===== src/rtl/clk_en_gen_pkg.sv =====
// -----------------------------------------------------------------------------
// clk_en_gen_pkg
// Shared types and constants for the lock-qualified clock-enable generator.
//   state_e      : lock FSM states (WAIT_LOCK, STABILISE, RUN)
//   LossCntWidth : width of the lock-loss counter
//   LossCntMax   : saturation value of the lock-loss counter
// -----------------------------------------------------------------------------
package clk_en_gen_pkg;

    typedef enum logic [1:0] {
        WAIT_LOCK = 2'd0,
        STABILISE = 2'd1,
        RUN       = 2'd2
    } state_e;

    localparam int                      LossCntWidth = 8;
    localparam logic [LossCntWidth-1:0] LossCntMax   = 8'hFF;

endpackage


===== src/rtl/clk_en_gen_chan.sv =====
// -----------------------------------------------------------------------------
// clk_en_gen_chan
// One enable channel: period counter, active and pending divide values, and
// the strobe decode.
// Ports:
//   clk_i    : system clock
//   rst_i    : synchronous active-high reset
//   run_i    : generator is in RUN (registered)
//   sync_i   : realign counter to zero (already qualified with RUN)
//   div_we_i : write strobe for div_i
//   div_i    : new divide value (strobe period = div + 1)
//   clk_en_o : one-cycle enable strobe
// -----------------------------------------------------------------------------
module clk_en_gen_chan #(
    parameter int DivWidth   = 16,
    parameter int DefaultDiv = 0
) (
    input  logic                clk_i,
    input  logic                rst_i,
    input  logic                run_i,
    input  logic                sync_i,
    input  logic                div_we_i,
    input  logic [DivWidth-1:0] div_i,
    output logic                clk_en_o
);

    logic [DivWidth-1:0] cnt_q, cnt_d;
    logic [DivWidth-1:0] div_act_q, div_act_d;
    logic [DivWidth-1:0] div_pend_q, div_pend_d;
    logic                pend_q, pend_d;

    logic                wrap;
    logic                apply;
    logic [DivWidth-1:0] div_next;

    // Strobe is a decode of registers only, so it is glitch-free downstream.
    assign wrap     = run_i && (cnt_q == div_act_q);
    assign clk_en_o = wrap;

    // A new divide may only take effect at a period boundary (wrap or sync).
    // Outside RUN the counter is parked at zero, so there is no period to
    // protect and writes land at once.
    assign apply    = !run_i || wrap || sync_i;
    // A write in the applying cycle wins over an older pending value.
    assign div_next = div_we_i ? div_i : (pend_q ? div_pend_q : div_act_q);

    // NOTE: every combinational output gets a default first, so no path
    // leaves a signal unassigned and no latch is inferred.
    always_comb begin
        cnt_d      = cnt_q;
        div_act_d  = div_act_q;
        div_pend_d = div_pend_q;
        pend_d     = pend_q;
        if (apply) begin
            cnt_d     = '0;
            div_act_d = div_next;
            pend_d    = 1'b0;
        end else begin
            cnt_d = cnt_q + DivWidth'(1);
            if (div_we_i) begin
                div_pend_d = div_i;
                pend_d     = 1'b1;
            end
        end
    end

    always_ff @(posedge clk_i) begin
        if (rst_i) begin
            cnt_q      <= '0;
            div_act_q  <= DivWidth'(DefaultDiv);
            div_pend_q <= '0;
            pend_q     <= 1'b0;
        end else begin
            cnt_q      <= cnt_d;
            div_act_q  <= div_act_d;
            div_pend_q <= div_pend_d;
            pend_q     <= pend_d;
        end
    end

endmodule


===== src/rtl/prim_flop_2sync.sv =====
// -----------------------------------------------------------------------------
// prim_flop_2sync
// Two-flop synchroniser for bringing an asynchronous level into clk_i.
// Ports:
//   clk_i  : destination clock
//   rst_i  : synchronous active-high reset, both stages load ResetValue
//   d_i    : asynchronous input
//   q_o    : synchronised output (two cycles of latency)
// -----------------------------------------------------------------------------
module prim_flop_2sync #(
    parameter int               Width      = 1,
    parameter logic [Width-1:0] ResetValue = '0
) (
    input  logic             clk_i,
    input  logic             rst_i,
    input  logic [Width-1:0] d_i,
    output logic [Width-1:0] q_o
);

    logic [Width-1:0] stage1_q;
    logic [Width-1:0] stage2_q;

    // NOTE: sequential state uses non-blocking assignments so every flop
    // samples the pre-edge value; blocking here would collapse the two stages.
    always_ff @(posedge clk_i) begin
        if (rst_i) begin
            stage1_q <= ResetValue;
            stage2_q <= ResetValue;
        end else begin
            stage1_q <= d_i;
            stage2_q <= stage1_q;
        end
    end

    assign q_o = stage2_q;

endmodule


===== src/rtl/clk_en_gen.sv =====
// -----------------------------------------------------------------------------
// clk_en_gen
// Lock-qualified clock-enable generator. Waits for a stable PLL lock, then
// emits NumChannels independent one-cycle enable strobes at programmable
// divide ratios, plus a synchronous reset for downstream logic.
// Optional feature macro: CLK_EN_GEN_LOSS_COUNT_EN -- when defined, a
// saturating count of lock losses in RUN is kept; otherwise
// lock_loss_cnt_o is tied to zero.
// Ports:
//   clk_sys_i       : system clock
//   rst_sys_i       : synchronous active-high reset
//   pll_locked_i    : raw asynchronous PLL lock
//   div_i           : per-channel divide, channel i at [i*DivWidth +: DivWidth]
//   div_we_i        : per-channel write strobe for div_i
//   sync_i          : realign all channel counters to zero (RUN only)
//   clk_en_o        : per-channel one-cycle enable strobes
//   ready_o         : high in RUN
//   rst_out_o       : downstream reset, equals !ready_o
//   lock_loss_cnt_o : saturating lock-loss count
// -----------------------------------------------------------------------------
module clk_en_gen
    import clk_en_gen_pkg::*;
#(
    parameter int NumChannels      = 4,
    parameter int DivWidth         = 16,
    parameter int LockStableCycles = 1024,
    parameter int DefaultDiv       = 0
) (
    input  logic                            clk_sys_i,
    input  logic                            rst_sys_i,
    input  logic                            pll_locked_i,
    input  logic [NumChannels*DivWidth-1:0] div_i,
    input  logic [NumChannels-1:0]          div_we_i,
    input  logic                            sync_i,
    output logic [NumChannels-1:0]          clk_en_o,
    output logic                            ready_o,
    output logic                            rst_out_o,
    output logic [LossCntWidth-1:0]         lock_loss_cnt_o
);

    localparam int StableW = (LockStableCycles > 1) ? $clog2(LockStableCycles) : 1;
    localparam logic [StableW-1:0] StableLast = StableW'(LockStableCycles - 1);

    logic               lock_s;
    state_e             state_q;
    logic [StableW-1:0] stable_cnt_q;
    logic               ready_q;
    logic               sync_run;

    prim_flop_2sync #(
        .Width      (1),
        .ResetValue (1'b0)
    ) u_lock_sync (
        .clk_i (clk_sys_i),
        .rst_i (rst_sys_i),
        .d_i   (pll_locked_i),
        .q_o   (lock_s)
    );

    // ready_q is registered alongside the state so it is exactly (state == RUN).
    always_ff @(posedge clk_sys_i) begin
        if (rst_sys_i) begin
            state_q      <= WAIT_LOCK;
            stable_cnt_q <= '0;
            ready_q      <= 1'b0;
        end else begin
            unique case (state_q)
                WAIT_LOCK: begin
                    if (lock_s) begin
                        state_q      <= STABILISE;
                        stable_cnt_q <= '0;
                    end
                end
                STABILISE: begin
                    if (!lock_s) begin
                        state_q      <= WAIT_LOCK;
                        stable_cnt_q <= '0;
                    end else if (stable_cnt_q == StableLast) begin
                        state_q <= RUN;
                        ready_q <= 1'b1;
                    end else begin
                        stable_cnt_q <= stable_cnt_q + StableW'(1);
                    end
                end
                RUN: begin
                    if (!lock_s) begin
                        state_q <= WAIT_LOCK;
                        ready_q <= 1'b0;
                    end
                end
                default: begin
                    state_q      <= WAIT_LOCK;
                    stable_cnt_q <= '0;
                    ready_q      <= 1'b0;
                end
            endcase
        end
    end

`ifdef CLK_EN_GEN_LOSS_COUNT_EN
    logic [LossCntWidth-1:0] loss_cnt_q;

    always_ff @(posedge clk_sys_i) begin
        if (rst_sys_i) begin
            loss_cnt_q <= '0;
        end else if (ready_q && !lock_s && (loss_cnt_q != LossCntMax)) begin
            loss_cnt_q <= loss_cnt_q + LossCntWidth'(1);
        end
    end

    assign lock_loss_cnt_o = loss_cnt_q;
`else
    assign lock_loss_cnt_o = '0;
`endif

    assign ready_o   = ready_q;
    assign rst_out_o = ~ready_q;
    assign sync_run  = sync_i & ready_q;

    for (genvar g = 0; g < NumChannels; g++) begin : g_chan
        clk_en_gen_chan #(
            .DivWidth   (DivWidth),
            .DefaultDiv (DefaultDiv)
        ) u_chan (
            .clk_i    (clk_sys_i),
            .rst_i    (rst_sys_i),
            .run_i    (ready_q),
            .sync_i   (sync_run),
            .div_we_i (div_we_i[g]),
            .div_i    (div_i[g*DivWidth +: DivWidth]),
            .clk_en_o (clk_en_o[g])
        );
    end

endmodule

===== config.mk =====
export PLATFORM = asap7
export DESIGN_NAME = clk_en_gen
export DESIGN_NICKNAME = d
export VERILOG_FILES = /design/src/rtl/clk_en_gen_pkg.sv /design/src/rtl/clk_en_gen_chan.sv /design/src/rtl/prim_flop_2sync.sv /design/src/rtl/clk_en_gen.sv
export SDC_FILE = /design/constraint.sdc
export NUM_CORES = 1
export LEC_CHECK = 0
export BUFFER_PORTS_ARGS = -buffer_cell BUFx2_ASAP7_75t_R
export CAP_MARGIN = 20
export CORE_MARGIN = 1.5
export CORE_UTILIZATION = 61
export CORNER = TC
export CTS_CLUSTER_SIZE = 20
export DETAILED_ROUTE_END_ITERATION = 10
export PLACE_DENSITY = 0.78
export RECOVER_POWER = 50
export SLEW_MARGIN = 10
export SYNTH_ARGS = -nofsm -noshare
export SYNTH_HDL_FRONTEND = slang
export SYNTH_SLANG_ARGS = --single-unit

===== constraint.sdc =====
# times in ps, capacitances in fF
create_clock -name clk_sys_i -period 354 [get_ports clk_sys_i]
set_input_delay 70.8 -clock clk_sys_i [delete_from_list [all_inputs] [get_ports clk_sys_i]]
set_output_delay 70.8 -clock clk_sys_i [all_outputs]
set_load 2 [all_outputs]

===== asap7_excerpts/config.mk =====
# From asap7/config.mk (excerpt)
# A value set with ?= is a default, which the design's own settings replace.
export DONT_USE_CELLS          = *x1p*_ASAP7* *xp*_ASAP7*
export DONT_USE_CELLS          += SDF* ICG*
export MIN_ROUTING_LAYER       ?= M2
export MIN_CLK_ROUTING_LAYER   ?= M4
export MAX_ROUTING_LAYER       ?= M7

===== asap7_excerpts/tech.lef =====
# From asap7/lef/asap7_tech_1x_201209.lef (excerpt)
LAYER M2
  TYPE ROUTING ;
  DIRECTION HORIZONTAL ;
  WIDTH 0.018 ;
  PITCH 0.045 0.036 ;
END M2
LAYER M3
  TYPE ROUTING ;
  DIRECTION VERTICAL ;
  PITCH 0.036 ;
  WIDTH 0.018 ;
END M3
LAYER M4
  TYPE ROUTING ;
  DIRECTION HORIZONTAL ;
  PITCH 0.048 ;
  WIDTH 0.024 ;
END M4
LAYER M5
  TYPE ROUTING ;
  DIRECTION VERTICAL ;
  PITCH 0.048 ;
  WIDTH 0.024 ;
END M5
LAYER M6
  TYPE ROUTING ;
  DIRECTION HORIZONTAL ;
  PITCH 0.064 ;
  WIDTH 0.032 ;
END M6
LAYER M7
  TYPE ROUTING ;
  DIRECTION VERTICAL ;
  PITCH 0.064 ;
  WIDTH 0.032 ;
  TYPE ROUTING ;
  DIRECTION VERTICAL ;
END M7
# From asap7/lef/asap7sc7p5t_28_R_1x_220121a.lef (excerpt)
SITE asap7sc7p5t
  CLASS CORE ;
  SIZE 0.054 BY 0.270 ;
END asap7sc7p5t

===== asap7_excerpts/setRC.tcl =====
# From asap7/setRC.tcl (excerpt)
# kohm/um and fF/um, for estimates until the routed wires are extracted.
set_layer_rc -layer M2 -resistance 4.62311E-02 -capacitance 1.84542E-01
set_layer_rc -layer M3 -resistance 3.63251E-02 -capacitance 1.53955E-01
set_layer_rc -layer M4 -resistance 2.03083E-02 -capacitance 1.89434E-01
set_layer_rc -layer M5 -resistance 1.93005E-02 -capacitance 1.71593E-01
set_layer_rc -layer M6 -resistance 1.18619E-02 -capacitance 1.76146E-01
set_layer_rc -layer M7 -resistance 1.25311E-02 -capacitance 1.47030E-01
set_wire_rc -signal -resistance 3.23151E-02 -capacitance 1.73323E-01
set_wire_rc -clock -resistance 5.13971E-02 -capacitance 1.44549E-01

===== asap7_excerpts/cells.lib =====
/* Parts of the Liberty data used for synthesis and timing (excerpt, values as in the source). It
   holds, for a selection of cell families, the type with the most instances after synthesis of run
   1. Some cells of the worst setup path after synthesis of run 1 are included. Some of that path's
   arcs have their delay table, with only the index points near the path's slews and loads. Of an
   arc's conditions, only those that set its delay on the path are kept. Further tables are
   examples, with their first few index points only. Units and nominal conditions, the same in each
   file, are given once. Other cells, attributes and tables are omitted. */
/* asap7/lib/NLDM/asap7sc7p5t_AO_RVT_TT_nldm_211120.lib.gz */
library (asap7sc7p5t_AO_RVT_TT_nldm_211120) {
  delay_model : table_lookup;
  capacitive_load_unit (1,ff);
  leakage_power_unit : "1pW";
  time_unit : "1ps";
  voltage_unit : "1V";
  nom_temperature : 25;
  nom_voltage : 0.7;
  operating_conditions (PVT_0P7V_25C) {
    process : 1;
    temperature : 25;
    voltage : 0.7;
  }
  cell (AO21x1_ASAP7_75t_R) {
    area : 0.08748;
    leakage_power () {
      value : 121.333;
    }
    pin (Y) {
      direction : output;
      function : "(A1 * A2) + (B)";
      max_capacitance : 46.08;
    }
    pin (A1) {
      direction : input;
      capacitance : 0.556025;
      rise_capacitance : 0.556025;
      fall_capacitance : 0.547479;
    }
    pin (A2) {
      direction : input;
      capacitance : 0.57002;
      rise_capacitance : 0.57002;
      fall_capacitance : 0.56961;
    }
    pin (B) {
      direction : input;
      capacitance : 0.570737;
      rise_capacitance : 0.56451;
      fall_capacitance : 0.570737;
    }
  }
}
/* asap7/lib/NLDM/asap7sc7p5t_INVBUF_RVT_TT_nldm_220122.lib.gz */
library (asap7sc7p5t_INVBUF_RVT_TT_nldm_211120) {
  cell (BUFx2_ASAP7_75t_R) {
    area : 0.0729;
    leakage_power () {
      value : 136.426;
    }
    pin (Y) {
      direction : output;
      function : "A";
      max_capacitance : 92.16;
    }
    pin (A) {
      direction : input;
      capacitance : 0.534279;
      rise_capacitance : 0.534279;
      fall_capacitance : 0.53423;
    }
  }
}
/* asap7/lib/NLDM/asap7sc7p5t_SEQ_RVT_TT_nldm_220123.lib */
library (asap7sc7p5t_SEQ_RVT_TT_nldm_220123) {
  lu_table_template (delay_template_7x7) {
    variable_1 : input_net_transition;
    variable_2 : total_output_net_capacitance;
  }
  power_lut_template (passive_power_template_7x1) {
    variable_1 : input_transition_time;
  }
  cell (DFFHQNx1_ASAP7_75t_R) {
    area : 0.2916;
    leakage_power () {
      value : 229.737;
    }
    pin (QN) {
      direction : output;
      function : "IQN";
      max_capacitance : 46.08;
      timing () {
        related_pin : "CLK";
        timing_sense : non_unate;
        timing_type : rising_edge;
        cell_fall (delay_template_7x7) {
          index_1 ("5, 10");
          index_2 ("1.44, 2.88, 5.76");
          values ( \
            "50.6291, 58.9449, 71.3712", \
            "52.3665, 60.6831, 73.1098" \
          );
        }
      }
    }
    pin (CLK) {
      direction : input;
      capacitance : 0.474736;
      rise_capacitance : 0.474467;
      fall_capacitance : 0.474736;
      internal_power () {
        when : "(!D * !QN)";
        fall_power (passive_power_template_7x1) {
          index_1 ("5, 10");
          values ( \
            "0.573837, 0.570405" \
          );
        }
      }
    }
    pin (D) {
      direction : input;
      capacitance : 0.558822;
      rise_capacitance : 0.558822;
      fall_capacitance : 0.555706;
    }
    ff (IQN,IQNN) {
      clocked_on : "CLK";
      next_state : "!D";
    }
  }
}
/* asap7/lib/NLDM/asap7sc7p5t_SIMPLE_RVT_TT_nldm_211120.lib.gz */
library (asap7sc7p5t_SIMPLE_RVT_TT_nldm_211120) {
  lu_table_template (delay_template_7x7_x1) {
    variable_1 : input_net_transition;
    variable_2 : total_output_net_capacitance;
  }
  power_lut_template (power_template_7x7_x1) {
    variable_1 : input_transition_time;
    variable_2 : total_output_net_capacitance;
  }
  cell (AND2x4_ASAP7_75t_R) {
    area : 0.1458;
    pin (Y) {
      direction : output;
      function : "(A * B)";
      max_capacitance : 184.32;
      timing () {
        related_pin : "B";
        timing_sense : positive_unate;
        timing_type : combinational;
        cell_rise (delay_template_7x7_x1) {
          index_1 ("10, 20, 40");
          index_2 ("2.88, 5.76, 11.52");
          values ( \
            "20.1789, 23.7591, 30.0405", \
            "23.3771, 26.9482, 33.2286", \
            "28.2726, 31.9331, 38.3142" \
          );
        }
      }
    }
    pin (A) {
      direction : input;
      capacitance : 1.02282;
      rise_capacitance : 1.02282;
      fall_capacitance : 1.00014;
    }
    pin (B) {
      direction : input;
      capacitance : 0.986417;
      rise_capacitance : 0.98545;
      fall_capacitance : 0.986417;
    }
  }
  cell (AND3x1_ASAP7_75t_R) {
    area : 0.08748;
    leakage_power () {
      value : 100.76;
    }
    pin (Y) {
      direction : output;
      function : "(A * B * C)";
      max_capacitance : 46.08;
    }
    pin (A) {
      direction : input;
      capacitance : 0.589755;
      rise_capacitance : 0.589102;
      fall_capacitance : 0.589755;
    }
    pin (B) {
      direction : input;
      capacitance : 0.553015;
      rise_capacitance : 0.553015;
      fall_capacitance : 0.541101;
    }
    pin (C) {
      direction : input;
      capacitance : 0.55229;
      rise_capacitance : 0.55229;
      fall_capacitance : 0.539277;
    }
  }
  cell (NAND2x1_ASAP7_75t_R) {
    area : 0.08748;
    leakage_power () {
      value : 91.2355;
    }
    pin (Y) {
      direction : output;
      function : "(!A) + (!B)";
      max_capacitance : 46.08;
      internal_power () {
        related_pin : "B";
        rise_power (power_template_7x7_x1) {
          index_1 ("5, 10, 20");
          index_2 ("0.72, 1.44, 2.88");
          values ( \
            "0.193895, 0.201608, 0.207855", \
            "0.186267, 0.19231, 0.1993", \
            "0.178721, 0.183319, 0.190284" \
          );
        }
      }
    }
    pin (A) {
      direction : input;
      capacitance : 0.990183;
      rise_capacitance : 0.990183;
      fall_capacitance : 0.953971;
    }
    pin (B) {
      direction : input;
      capacitance : 0.990331;
      rise_capacitance : 0.988843;
      fall_capacitance : 0.990331;
    }
  }
  cell (OR3x1_ASAP7_75t_R) {
    area : 0.08748;
    pin (Y) {
      direction : output;
      function : "(A) + (B) + (C)";
      max_capacitance : 46.08;
      timing () {
        related_pin : "C";
        timing_sense : positive_unate;
        timing_type : combinational;
        cell_fall (delay_template_7x7_x1) {
          index_1 ("20, 40");
          index_2 ("1.44, 2.88");
          values ( \
            "34.7543, 40.6799", \
            "38.4776, 44.4442" \
          );
        }
      }
    }
    pin (A) {
      direction : input;
      capacitance : 0.591509;
      rise_capacitance : 0.591509;
      fall_capacitance : 0.589412;
    }
    pin (B) {
      direction : input;
      capacitance : 0.553062;
      rise_capacitance : 0.541743;
      fall_capacitance : 0.553062;
    }
    pin (C) {
      direction : input;
      capacitance : 0.553348;
      rise_capacitance : 0.540973;
      fall_capacitance : 0.553348;
    }
  }
  cell (OR4x1_ASAP7_75t_R) {
    area : 0.10206;
    pin (Y) {
      direction : output;
      function : "(A) + (B) + (C) + (D)";
      max_capacitance : 46.08;
      timing () {
        related_pin : "B";
        timing_sense : positive_unate;
        timing_type : combinational;
        cell_fall (delay_template_7x7_x1) {
          index_1 ("40, 80, 160");
          index_2 ("2.88, 5.76");
          values ( \
            "52.866, 63.899", \
            "60.4896, 71.8317", \
            "72.185, 83.6649" \
          );
        }
      }
      timing () {
        related_pin : "C";
        timing_sense : positive_unate;
        timing_type : combinational;
        cell_fall (delay_template_7x7_x1) {
          index_1 ("10, 20, 40, 80");
          index_2 ("1.44, 2.88, 5.76");
          values ( \
            "41.0928, 47.6996, 58.7343", \
            "43.1296, 49.7185, 60.7637", \
            "46.9748, 53.553, 64.5761", \
            "53.1594, 59.9944, 71.2785" \
          );
        }
      }
      timing () {
        related_pin : "D";
        timing_sense : positive_unate;
        timing_type : combinational;
        cell_fall (delay_template_7x7_x1) {
          index_1 ("20, 40");
          index_2 ("2.88, 5.76, 11.52");
          values ( \
            "50.2253, 61.2706, 80.98", \
            "53.5922, 64.6341, 84.3385" \
          );
        }
      }
    }
    pin (A) {
      direction : input;
      capacitance : 0.596175;
      rise_capacitance : 0.596175;
      fall_capacitance : 0.592498;
    }
    pin (B) {
      direction : input;
      capacitance : 0.551855;
      rise_capacitance : 0.541074;
      fall_capacitance : 0.551855;
    }
    pin (C) {
      direction : input;
      capacitance : 0.547777;
      rise_capacitance : 0.537029;
      fall_capacitance : 0.547777;
    }
    pin (D) {
      direction : input;
      capacitance : 0.567232;
      rise_capacitance : 0.554792;
      fall_capacitance : 0.567232;
    }
  }
  cell (XOR2x2_ASAP7_75t_R) {
    area : 0.16038;
    pin (Y) {
      direction : output;
      function : "(A * !B) + (!A * B)";
      max_capacitance : 92.16;
      timing () {
        related_pin : "B";
        timing_sense : negative_unate;
        timing_type : combinational;
        when : "A";
        cell_rise (delay_template_7x7_x1) {
          index_1 ("10, 20");
          index_2 ("1.44, 2.88, 5.76");
          values ( \
            "34.2749, 38.0655, 44.5554", \
            "37.7394, 41.5295, 48.0387" \
          );
        }
      }
    }
    pin (A) {
      direction : input;
      capacitance : 0.920837;
      rise_capacitance : 0.839147;
      fall_capacitance : 0.920837;
    }
    pin (B) {
      direction : input;
      capacitance : 0.972031;
      rise_capacitance : 0.972031;
      fall_capacitance : 0.964337;
    }
  }
}

==> Use of the excerpt's cells after synthesis of run 1 <==
{ "synth_cells_by_type": {"columns": ["cell", "count", "total_area_um2"], "rows": [
  ["DFFHQNx1", 211, 61.528],
  ["NAND2x1", 122, 10.673],
  ["AND3x1", 103, 9.010],
  ["BUFx2", 82, 5.978],
  ["AO21x1", 73, 6.386],
  ["OR3x1", 41, 3.587],
  ["XOR2x2", 20, 3.208],
  ["OR4x1", 16, 1.633],
  ["AND2x4", 1, 0.146],
  ["types not in the excerpt (28)", 473, 51.453],
  ["total", 1142, 153.600]
]} }

==> Worst setup path after synthesis of run 1, arc by arc <==
Ideal clock, no wire load.
{ "synth_launch": {"path_type": "flip-flop to flip-flop", "launch_clock_arrival_ps": 0.0} }
{ "synth_arcs": {"columns": ["cell", "pins", "edges", "input_slew_ps", "fanout", "load_cap_fF", "arc_delay_ps", "t_out_ps"], "rows": [
  ["DFFHQNx1", "CLK -> QN", "rise -> fall", 0.0, 6, 4.62, 64.7, 64.7],
  ["OR4x1", "B -> Y", "fall -> fall", 46.0, 6, 3.66, 57.0, 121.7],
  ["OR4x1", "C -> Y", "fall -> fall", 34.0, 5, 3.58, 55.1, 176.8],
  ["OR4x1", "D -> Y", "fall -> fall", 33.3, 4, 3.01, 53.0, 229.8],
  ["OR3x1", "C -> Y", "fall -> fall", 29.9, 2, 1.51, 36.9, 266.6],
  ["XOR2x2", "B -> Y", "fall -> rise", 17.8, 1, 0.99, 35.8, 302.4],
  ["AND2x4", "B -> Y", "rise -> rise", 10.9, 1, 0.56, 17.6, 320.0]
]} }
{ "synth_capture": {"arrival_time_ps": 320.0, "required_ps": 339.1, "setup_slack_ps": 19.1} }

==> impl_metrics.toml, run 1 <==
[status]
status = "finished with violations"
violations = "negative setup slack"

[clocking]
cts_tree = "built"
cts.sinks = 211
clk_pin_slew_worst_paths_ps = 16
clockBufferDepth = 3
cts_root_buf = "BUFx4"
insertion_delay_ps = 98
numCtsBuffers = 26
h-tree-depth = 1

[power_and_ir_drop]
p_seq_share_pct = 51.3
p_sw_share_pct = 22.3
power_frac_clock_pct = 40.0
power_per_cell_area_nw_per_um2 = 8260
vdd_drop_max_v = 0.00570
p_comb_share_pct = 8.7
leakage_nw = 167
switchingPower_w = 0.000316
p_int_w = 0.00110

[drt]
vias = 10447
postRouteAntennaNets = 0
via_per_inst = 7.50
wl_per_cell_um = 1.95
first_pass_iters = 4
route.detailed.drc = 0
drt-total-wl_um = 2710
drt_iter0_markers = 291

[placed_design]
routabilityCongestion = 0.567
dpl_worst_slack_ps = 30.2
hpwl_um = 1870
io_buffers = 77
placed_cell_area_um2 = 161

[min_path]
worstHoldStart = "div_i[39]"
hp-class = "primary input to flop"
min_to = "g_chan[2].u_chan.div_pend_q[7]"
worstHoldPathCells = 2

[synthesis]
netlist-cell-type-count = 37
yosys.area_share.adder_pct = 0
ys_ff_latch = 211
synth-compound-area-share_pct = 23.2
synthCells = 1142
synthSimpleGateAreaFrac_pct = 24.4
syn-cell-area_um2 = 154
synthXorXnorAreaFrac_pct = 7.11
ys_seq_area_share_pct = 40.1
syn_avg_cell_area_um2 = 0.135
ys_warn_count = 1
synth_comb_area_leader = "simple AND/OR/NAND/NOR gates"

[worst_setup_path]
critPathLaunchType = "flop"
crit_path_max_incr_delay_ps = 62
worstReg2RegStart = "g_chan[0].u_chan.cnt_q[8]"
cp_top_family = "simple AND/OR/NAND/NOR gates"
crit_top_cell = "OR3x1"
crit_chain = "XOR2x2, AO221x1, OR3x1, OR3x1, NOR2x1, BUFx3"
cp_num_buf_inv = 1
required_ps = 283
r2r_slack_ps = 3
rr_worst_depth = 8
rr_endpoint = "g_chan[0].u_chan.div_pend_q[5]"
crit_slowest_cell = "DFFHQNx1"
cp.arrival_ps = 334
worstPathMaxFanout = 2
cp-end-kind = "output port"
critPathKind = "flop to output port"

[sta]
max_clock_freq_mhz = 2470
worst_slew_pin_slew_ps = 166
fin_crit_ps = 405
rsz0062_at_grt = "true"
hold_ws_ps = 5.60
min_period_over_period_pct = 114
tns_ps = -164
skew_ps = 8.45
max_slew_margin_pct = 48.2
setup_ws_ps = -51.0
finalHoldViolations = 0
slew_viol_final = 0
setup-violations-final = 4

[global_route]
grt_pass1_wl_um = 4470
grt_max_degree = 53
overflow = 0
grt_pass1_vias = 9559
grt.total_usage_pct = 8.93

[final_layout]
area_growth_pct = 11.7
mostFrequentLayoutCells = "DFFHQNx1, NAND2x1, AND3x1"
nets = 1331
final_area_um2 = 172
layout_commonest_cell = "DFFHQNx1"
drive_above_1_share_pct = 37.8
num_antenna_cells = 0

[run]
max_cap_viol_count = 0

[die]
coreArea_um2 = 248
fp.dieH_um = 18.9
dieArea_um2 = 356
ioPinCount = 86
start_util_pct = 62.0
rows = 58
die_w_um = 18.9
[per-layer routing]
metal | GRT usage (%) | routed length [um] | share of wire [%] | up-vias
M5 | 1.72 | 73 | 2.7 | 0
M3 | 17.2 | 1280 | 47 | 509
M7 | 0 | 0 | 0 | -
M2 | 22.1 | 1110 | 41 | 5659
M6 | 0 | 0 | 0 | 0
M4 | 2.66 | 253 | 9.3 | 74
M1 | - | - | - | 4205
[cells in the mapped netlist]
| cell type | number | area share [%] |
|---|---|---|
| AO31x2 | 6 | 0.91 |
| DFFHQNx1 | 211 | 40 |
| OA211x2 | 65 | 4.9 |
| BUFx2 | 82 | 3.9 |
| AOI21x1 | 63 | 4.8 |
| AO32x1 | 6 | 0.46 |
| OAI21x1 | 13 | 0.99 |
| AND5x1 | 3 | 0.23 |
| OR3x1 | 41 | 2.3 |
| AO21x1 | 73 | 4.2 |
| OR2x2 | 18 | 1.0 |
| XNOR2x2 | 47 | 4.9 |
| OA31x2 | 1 | 0.14 |
| NOR3x1 | 2 | 0.21 |
| OA21x2 | 72 | 4.8 |
| NAND2x1 | 122 | 6.9 |
| AO22x1 | 3 | 0.26 |
| INVx1 | 39 | 1.1 |
| BUFx3 | 3 | 0.17 |
| OR4x1 | 16 | 1.1 |
| AOI211x1 | 1 | 0.11 |
| OA22x2 | 3 | 0.28 |
| AO221x1 | 3 | 0.28 |
| XNOR2x1 | 1 | 0.11 |
| AND2x2 | 31 | 1.8 |
| AND4x1 | 15 | 1.0 |
| AND3x2 | 1 | 0.066 |
| OA221x2 | 1 | 0.15 |
| AOI22x1 | 5 | 0.47 |
| AND2x4 | 1 | 0.095 |
| AOI221x1 | 1 | 0.13 |
| XOR2x2 | 20 | 2.1 |
| AND3x1 | 103 | 5.9 |
| OAI22x1 | 4 | 0.38 |
| TIELOx1 | 1 | 0.028 |
| OR5x1 | 5 | 0.38 |
| NOR2x1 | 60 | 3.4 |
[per-stage QoR]
stage,std cells,power [W],util [%]
CTS,1384,0.00142,69.1
finish,1393,0.00142,69.2
detailed placement,1299,0.000863,65.0
global route,1393,0.00145,69.2
floorplan,1149,0.000842,-
global placement,1299,0.000862,65.0
[cell type report]
class | instances | area [um2]
Clock buffer | 45 | 6.25
Clock inverter | 1 | 0.0729
Fill cell | 1288 | 76.2
Inverter | 39 | 1.74
Multi-Input combinational cell | 806 | 84.3
Sequential cell | 211 | 61.5
Tap cell | 116 | 3.38
Tie cell | 8 | 0.350
Timing Repair Buffer | 167 | 13.9
[flip-flops by register name, indices dropped and copies added, names as in the netlist]
| name | count |
|---|---|
| ready_o | 1 |
| u_lock_sync.q_o | 1 |
| stable_cnt_q | 10 |
| g_chan.u_chan.pend_q | 4 |
| g_chan.u_chan.div_pend_q | 64 |
| g_chan.u_chan.div_act_q | 64 |
| u_lock_sync.stage1_q | 1 |
| g_chan.u_chan.cnt_q | 64 |
| state_q | 2 |
[how the worst max path moves through the flow]
| stage | startpoint | endpoint | slack, ps | cells after the start |
|---|---|---|---|---|
| 3_5_place_dp | g_chan[1].u_chan.cnt_q[11] | g_chan[1].u_chan.div_act_q[2] | 30 | 7 |
| 3_3_place_gp | g_chan[1].u_chan.cnt_q[11] | g_chan[1].u_chan.div_act_q[6] | 32 | 7 |
| 5_1_grt | g_chan[2].u_chan.cnt_q[13] | clk_en_o[2] | -61 | 6 |
| 4_1_cts | g_chan[2].u_chan.cnt_q[11] | clk_en_o[2] | -50 | 6 |
| 6_report | g_chan[2].u_chan.cnt_q[10] | clk_en_o[2] | -51 | 6 |
| 2_1_floorplan | g_chan[0].u_chan.cnt_q[1] | g_chan[0].u_chan.cnt_q[15] | 19 | 6 |
[power by group through the flow]
stage	clock network [W]	logic, W	registers, W
CTS	0.000572	0.000123	0.000727
finish	0.000566	0.000124	0.000727
global route	0.000597	0.000130	0.000726
global placement	0	0.000113	0.000750
detailed placement	0	0.000113	0.000750
floorplan	0	0.0000934	0.000748
[logic make-up after synthesis]
group,Yosys count
simple gates,418
compound gates,320
flops,211
buf+inv,124
xor+xnor,68
other cells,1
[repair_timing]
item / 4_1_cts / 5_1_grt
resized for setup: 10 / 0
hold endpoints to repair: 1 / 2
hold buffers: 1 / 2
setup buffers: 38 / 7
gates cloned: 0 / 0
endpoints found under the setup margin: 4 / 4
pin swaps: 13 / 3
No activity file was read; power rests on OpenSTA's default activity.
==> inputs of run 2 (changes only) <==
--- a/config.mk
+++ b/config.mk
@@ -7,13 +7,11 @@
 export LEC_CHECK = 0
 export BUFFER_PORTS_ARGS = -buffer_cell BUFx2_ASAP7_75t_R
 export CAP_MARGIN = 20
-export CORE_MARGIN = 1.5
 export CORE_UTILIZATION = 61
 export CORNER = TC
 export CTS_CLUSTER_SIZE = 20
 export DETAILED_ROUTE_END_ITERATION = 10
 export PLACE_DENSITY = 0.78
-export RECOVER_POWER = 50
 export SLEW_MARGIN = 10
 export SYNTH_ARGS = -nofsm -noshare
 export SYNTH_HDL_FRONTEND = slang
==> impl_metrics.toml, run 2 (synthesis gave the netlist of run 1 again) <==
[sta]
rsz0062_at_grt = "true"
slew_viol_final = 0
setup_ws_ps = -48.9
finalHoldViolations = 0
min_period_over_period_pct = 114
worst_slew_pin_slew_ps = 127
setup-violations-final = 4
max_clock_freq_mhz = 2480
fin_crit_ps = 403
max_slew_margin_pct = 60.2
skew_ps = 8.94

[worst_setup_path]
cp.arrival_ps = 332
critPathLaunchType = "flop"
worstReg2RegStart = "g_chan[3].u_chan.cnt_q[7]"
required_ps = 283
r2r_slack_ps = 18
critPathKind = "flop to output port"
rr_worst_depth = 9
cp-end-kind = "output port"
rr_endpoint = "g_chan[3].u_chan.div_act_q[14]"
worstPathMaxFanout = 2

[placed_design]
dpl_worst_slack_ps = 29.1
hpwl_um = 1820
dp.cells = 1301
io_buffers = 77
routabilityCongestion = 0.564

[global_route]
grt_pass1_wl_um = 4350
overflow = 0
grt.total_usage_pct = 9.79
grt_max_degree = 56
grt_pass1_vias = 9500

[power_and_ir_drop]
power_per_cell_area_nw_per_um2 = 8450
leakage_nw = 172
vdd_drop_max_v = 0.00609

[final_layout]
reg_top3 = "g_chan.u_chan.cnt_q: 64 flops, g_chan.u_chan.div_act_q: 64 flops, g_chan.u_chan.div_pend_q: 64 flops"
mostFrequentLayoutCells = "DFFHQNx1, NAND2x1, BUFx2"
nets = 1364
final_cells = 1426
area_growth_pct = 14.0
layout_commonest_cell = "DFFHQNx1"
num_antenna_cells = 0
drive_above_1_share_pct = 39.6

[clocking]
cts_tree = "built"
clk_pin_slew_worst_paths_ps = 17
cts.sinks = 211
insertion_delay_ps = 98
h-tree-depth = 1
clockBufferDepth = 3
numCtsBuffers = 26
cts_root_buf = "BUFx4"

[status]
violations = "negative setup slack"
status = "finished with violations"

[die]
die_w_um = 17.9
coreArea_um2 = 248
start_util_pct = 62.0
rows = 58
dieArea_um2 = 319
ioPinCount = 86
fp.dieH_um = 17.9

[drt]
via_per_inst = 7.30
drt_iter0_markers = 277
wl_per_cell_um = 1.88
drt-total-wl_um = 2680
route.detailed.drc = 0
postRouteAntennaNets = 0
vias = 10415
first_pass_iters = 4

[run]
max_cap_viol_count = 0

[min_path]
min_to = "g_chan[2].u_chan.div_pend_q[1]"
worstHoldPathCells = 2
hp-class = "primary input to flop"
worstHoldStart = "div_i[33]"
-- run 2: worst max-delay path, cell delays in order, from the launching register on --
cell and delay [ps]:
DFFHQNx1 59, XOR2x2 30, OR4x1 37, OR4x1 37, OR3x1 36, NOR2x1 13
BUFx3 21
-- run 2: metal layers --
layer  global-route usage, %  routed length, um  vias to the layer above  share of wire (%)
M1                         -                  -                     4270                  -
M2                      23.5               1090                     5646                 41
M3                      19.6               1300                      425                 49
M4                      3.02                214                       74                8.0
M5                      1.79                 74                        0                2.8
M6                         0                  0                        0                  0
M7                         0                  0                        -                  0
-- run 2: where the power goes --
part	leakage (nW)	internal, W	switching (W)	total (W)
Clock	9.46	0.000371	0.000252	0.000623
Sequential	46.4	0.000719	0.00000789	0.000726
Combinational	116	0.0000675	0.0000624	0.000130
Total	172	0.00116	0.000322	0.00148
-- run 2: what timing repair did --
action	CTS	global route
setup buffers	27	22
endpoints found under the setup margin	4	4
gates resized for setup	10	0
hold buffers	1	29
pin swaps	9	9
hold endpoints to repair	1	29
-- run 2: worst max path at each step --
stage	startpoint	endpoint	slack, ps	cells after the start
final	g_chan[2].u_chan.div_act_q[13]	clk_en_o[2]	-49	6
after global placement	g_chan[0].u_chan.cnt_q[8]	clk_en_o[0]	31	6
after detailed placement	g_chan[0].u_chan.cnt_q[8]	clk_en_o[0]	29	6
after floorplan	g_chan[0].u_chan.cnt_q[1]	g_chan[0].u_chan.cnt_q[15]	19	6
after global routing	g_chan[2].u_chan.div_act_q[11]	clk_en_o[2]	-61	6
after CTS	g_chan[2].u_chan.div_act_q[13]	clk_en_o[2]	-52	6
-- run 2: stage by stage --
step / TNS, ps / total power (W) / util (%) / area [um2] / hold slack [ps]
floorplan: 0 / 0.000842 / - / 154 / 48.9
global placement: 0 / 0.000862 / 65.0 / 161 / 51.2
detailed placement: 0 / 0.000863 / 65.0 / 161 / 51.6
CTS: -181 / 0.00148 / 69.0 / 171 / 2.21
global route: -213 / 0.00151 / 70.7 / 175 / -0.0600
finish: -158 / 0.00148 / 70.7 / 175 / 5.00
-- run 2: cell type report --
type                       instances  area (um2)
multi-input combinational        806        84.5
fill                            1220        72.7
sequential                       211        61.5
timing repair buffer             200        16.5
clock buffer                      46        7.12
tap                              116        3.38
inverter                          39        1.74
tie                                8       0.350
==> inputs of run 3 (changes only) <==
--- a/config.mk
+++ b/config.mk
@@ -12,6 +12,7 @@
 export CTS_CLUSTER_SIZE = 20
 export DETAILED_ROUTE_END_ITERATION = 10
 export PLACE_DENSITY = 0.78
+export REMOVE_ABC_BUFFERS = 1
 export SLEW_MARGIN = 10
 export SYNTH_ARGS = -nofsm -noshare
 export SYNTH_HDL_FRONTEND = slang
==> impl_metrics.toml, run 3 (synthesis gave the netlist of run 1 again) <==
[sta]
worst_slew_pin_slew_ps = 147
fin_crit_ps = 409
setup-violations-final = 4
slew_viol_final = 0
rsz0062_at_grt = "true"
max_slew_margin_pct = 54.1
skew_ps = 7.50
setup_ws_ps = -55.4
max_clock_freq_mhz = 2440
finalHoldViolations = 0
min_period_over_period_pct = 116

[die]
die_w_um = 17.9
fp.dieH_um = 17.9
start_util_pct = 62.0
coreArea_um2 = 248
dieArea_um2 = 319
rows = 58
ioPinCount = 86

[clocking]
cts_root_buf = "BUFx4"
insertion_delay_ps = 97
numCtsBuffers = 26
h-tree-depth = 1
cts.sinks = 211
clockBufferDepth = 3
clk_pin_slew_worst_paths_ps = 15
cts_tree = "built"

[min_path]
worstHoldPathCells = 2
hp-class = "primary input to flop"

[global_route]
grt_max_degree = 78
overflow = 0
grt_pass1_vias = 9645
grt_pass1_wl_um = 4310
grt.total_usage_pct = 9.72

[drt]
drt_iter0_markers = 276
wl_per_cell_um = 1.87
vias = 10316
postRouteAntennaNets = 0
first_pass_iters = 6
route.detailed.drc = 0
drt-total-wl_um = 2620
via_per_inst = 7.36

[worst_setup_path]
crit_slowest_cell = "DFFHQNx1"
crit_top_cell = "OR4x1"
cp.arrival_ps = 339
critPathKind = "flop to output port"
crit_chain = "XOR2x2, OR4x1, OR4x1, OR3x1, NOR2x1, BUFx3"
required_ps = 283
critPathLaunchType = "flop"
worstPathMaxFanout = 4
cp-end-kind = "output port"
crit_path_max_incr_delay_ps = 67
rr_worst_depth = 8

[power_and_ir_drop]
power_per_cell_area_nw_per_um2 = 8360
total_power_w = 0.00145
leakage_nw = 169
vdd_drop_max_v = 0.00518

[placed_design]
placed_cell_area_um2 = 160
hpwl_um = 1780
io_buffers = 77
routabilityCongestion = 0.539

[final_layout]
drive_above_1_share_pct = 38.4
fillCellCount = 1275
num_antenna_cells = 0
area_growth_pct = 12.6
layout_commonest_cell = "DFFHQNx1"
mostFrequentLayoutCells = "DFFHQNx1, NAND2x1, AND3x1"
final_area_um2 = 173
nets = 1338
reg_top3 = "g_chan.u_chan.cnt_q: 64 flops, g_chan.u_chan.div_act_q: 64 flops, g_chan.u_chan.div_pend_q: 64 flops"

[status]
violations = "negative setup slack"
status = "finished with violations"

[run]
max_cap_viol_count = 0
[run 3: through the flow]
stage	instances	TNS [ps]	setup slack, ps	utilization (%)	hold slack, ps
5_1_grt	1402	-216	-69.1	69.8	0.0472
4_1_cts	1379	-191	-57.8	68.9	2.79
3_5_place_dp	1294	0	28.9	64.7	49.9
3_3_place_gp	1294	0	30.0	64.7	50.3
6_report	1402	-166	-55.4	69.8	5.26
2_1_floorplan	1064	-10382	-146	-	47.7
[run 3: final cells by class]
cell class                 instances  area, um2  share of cell area [%]
clock buffer                      46       6.55                    3.79
tap                              116       3.38                    1.96
inverter                          39       1.74                    1.00
sequential                       211       61.5                    35.6
tie                                8      0.350                   0.202
multi-input combinational        806       84.6                    48.9
clock inverter                     2      0.190                   0.110
timing repair buffer             174       14.6                    8.43
[run 3: final timing paths]
kind / start / end / slack [ps]
worst min-delay path: rst_sys_i / stable_cnt_q[9] / 5
worst max register to register: g_chan[2].u_chan.cnt_q[13] / g_chan[2].u_chan.div_pend_q[11] / 25
worst min register to register: u_lock_sync.stage1_q / u_lock_sync.q_o / 50
worst max-delay path: g_chan[2].u_chan.cnt_q[13] / clk_en_o[2] / -55
[run 3: power breakdown]
part / leakage, nW / switching [W] / internal (W) / total [W]
clock: 8.74 / 0.000255 / 0.000339 / 0.000595
combinational: 114 / 0.0000613 / 0.0000645 / 0.000126
sequential: 46.4 / 0.00000772 / 0.000718 / 0.000726
[run 3: critical path, delay by kind of cell (launching register included)]
kind                   cells  cell delay [ps]
buffers and inverters      1               20
XOR/XNOR                   1               35
AND/OR/NAND/NOR            4              121
flip-flops                 1               67
[run 3: metal layers]
layer  routed length [um]  vias up  global-route usage [%]
M1                      -     4220                       -
M2                   1020     5572                    22.7
M3                   1320      433                    20.2
M4                    192       91                    2.31
M5                     88        0                    2.16
M6                      0        0                       0
M7                      0        -                       0
[run 3: what timing repair did]
item	CTS	global route
setup endpoints to repair	4	4
endpoints found under the hold margin	1	10
setup buffers	36	13
hold buffers	1	10
gates resized for setup	6	6
pin swaps	13	5
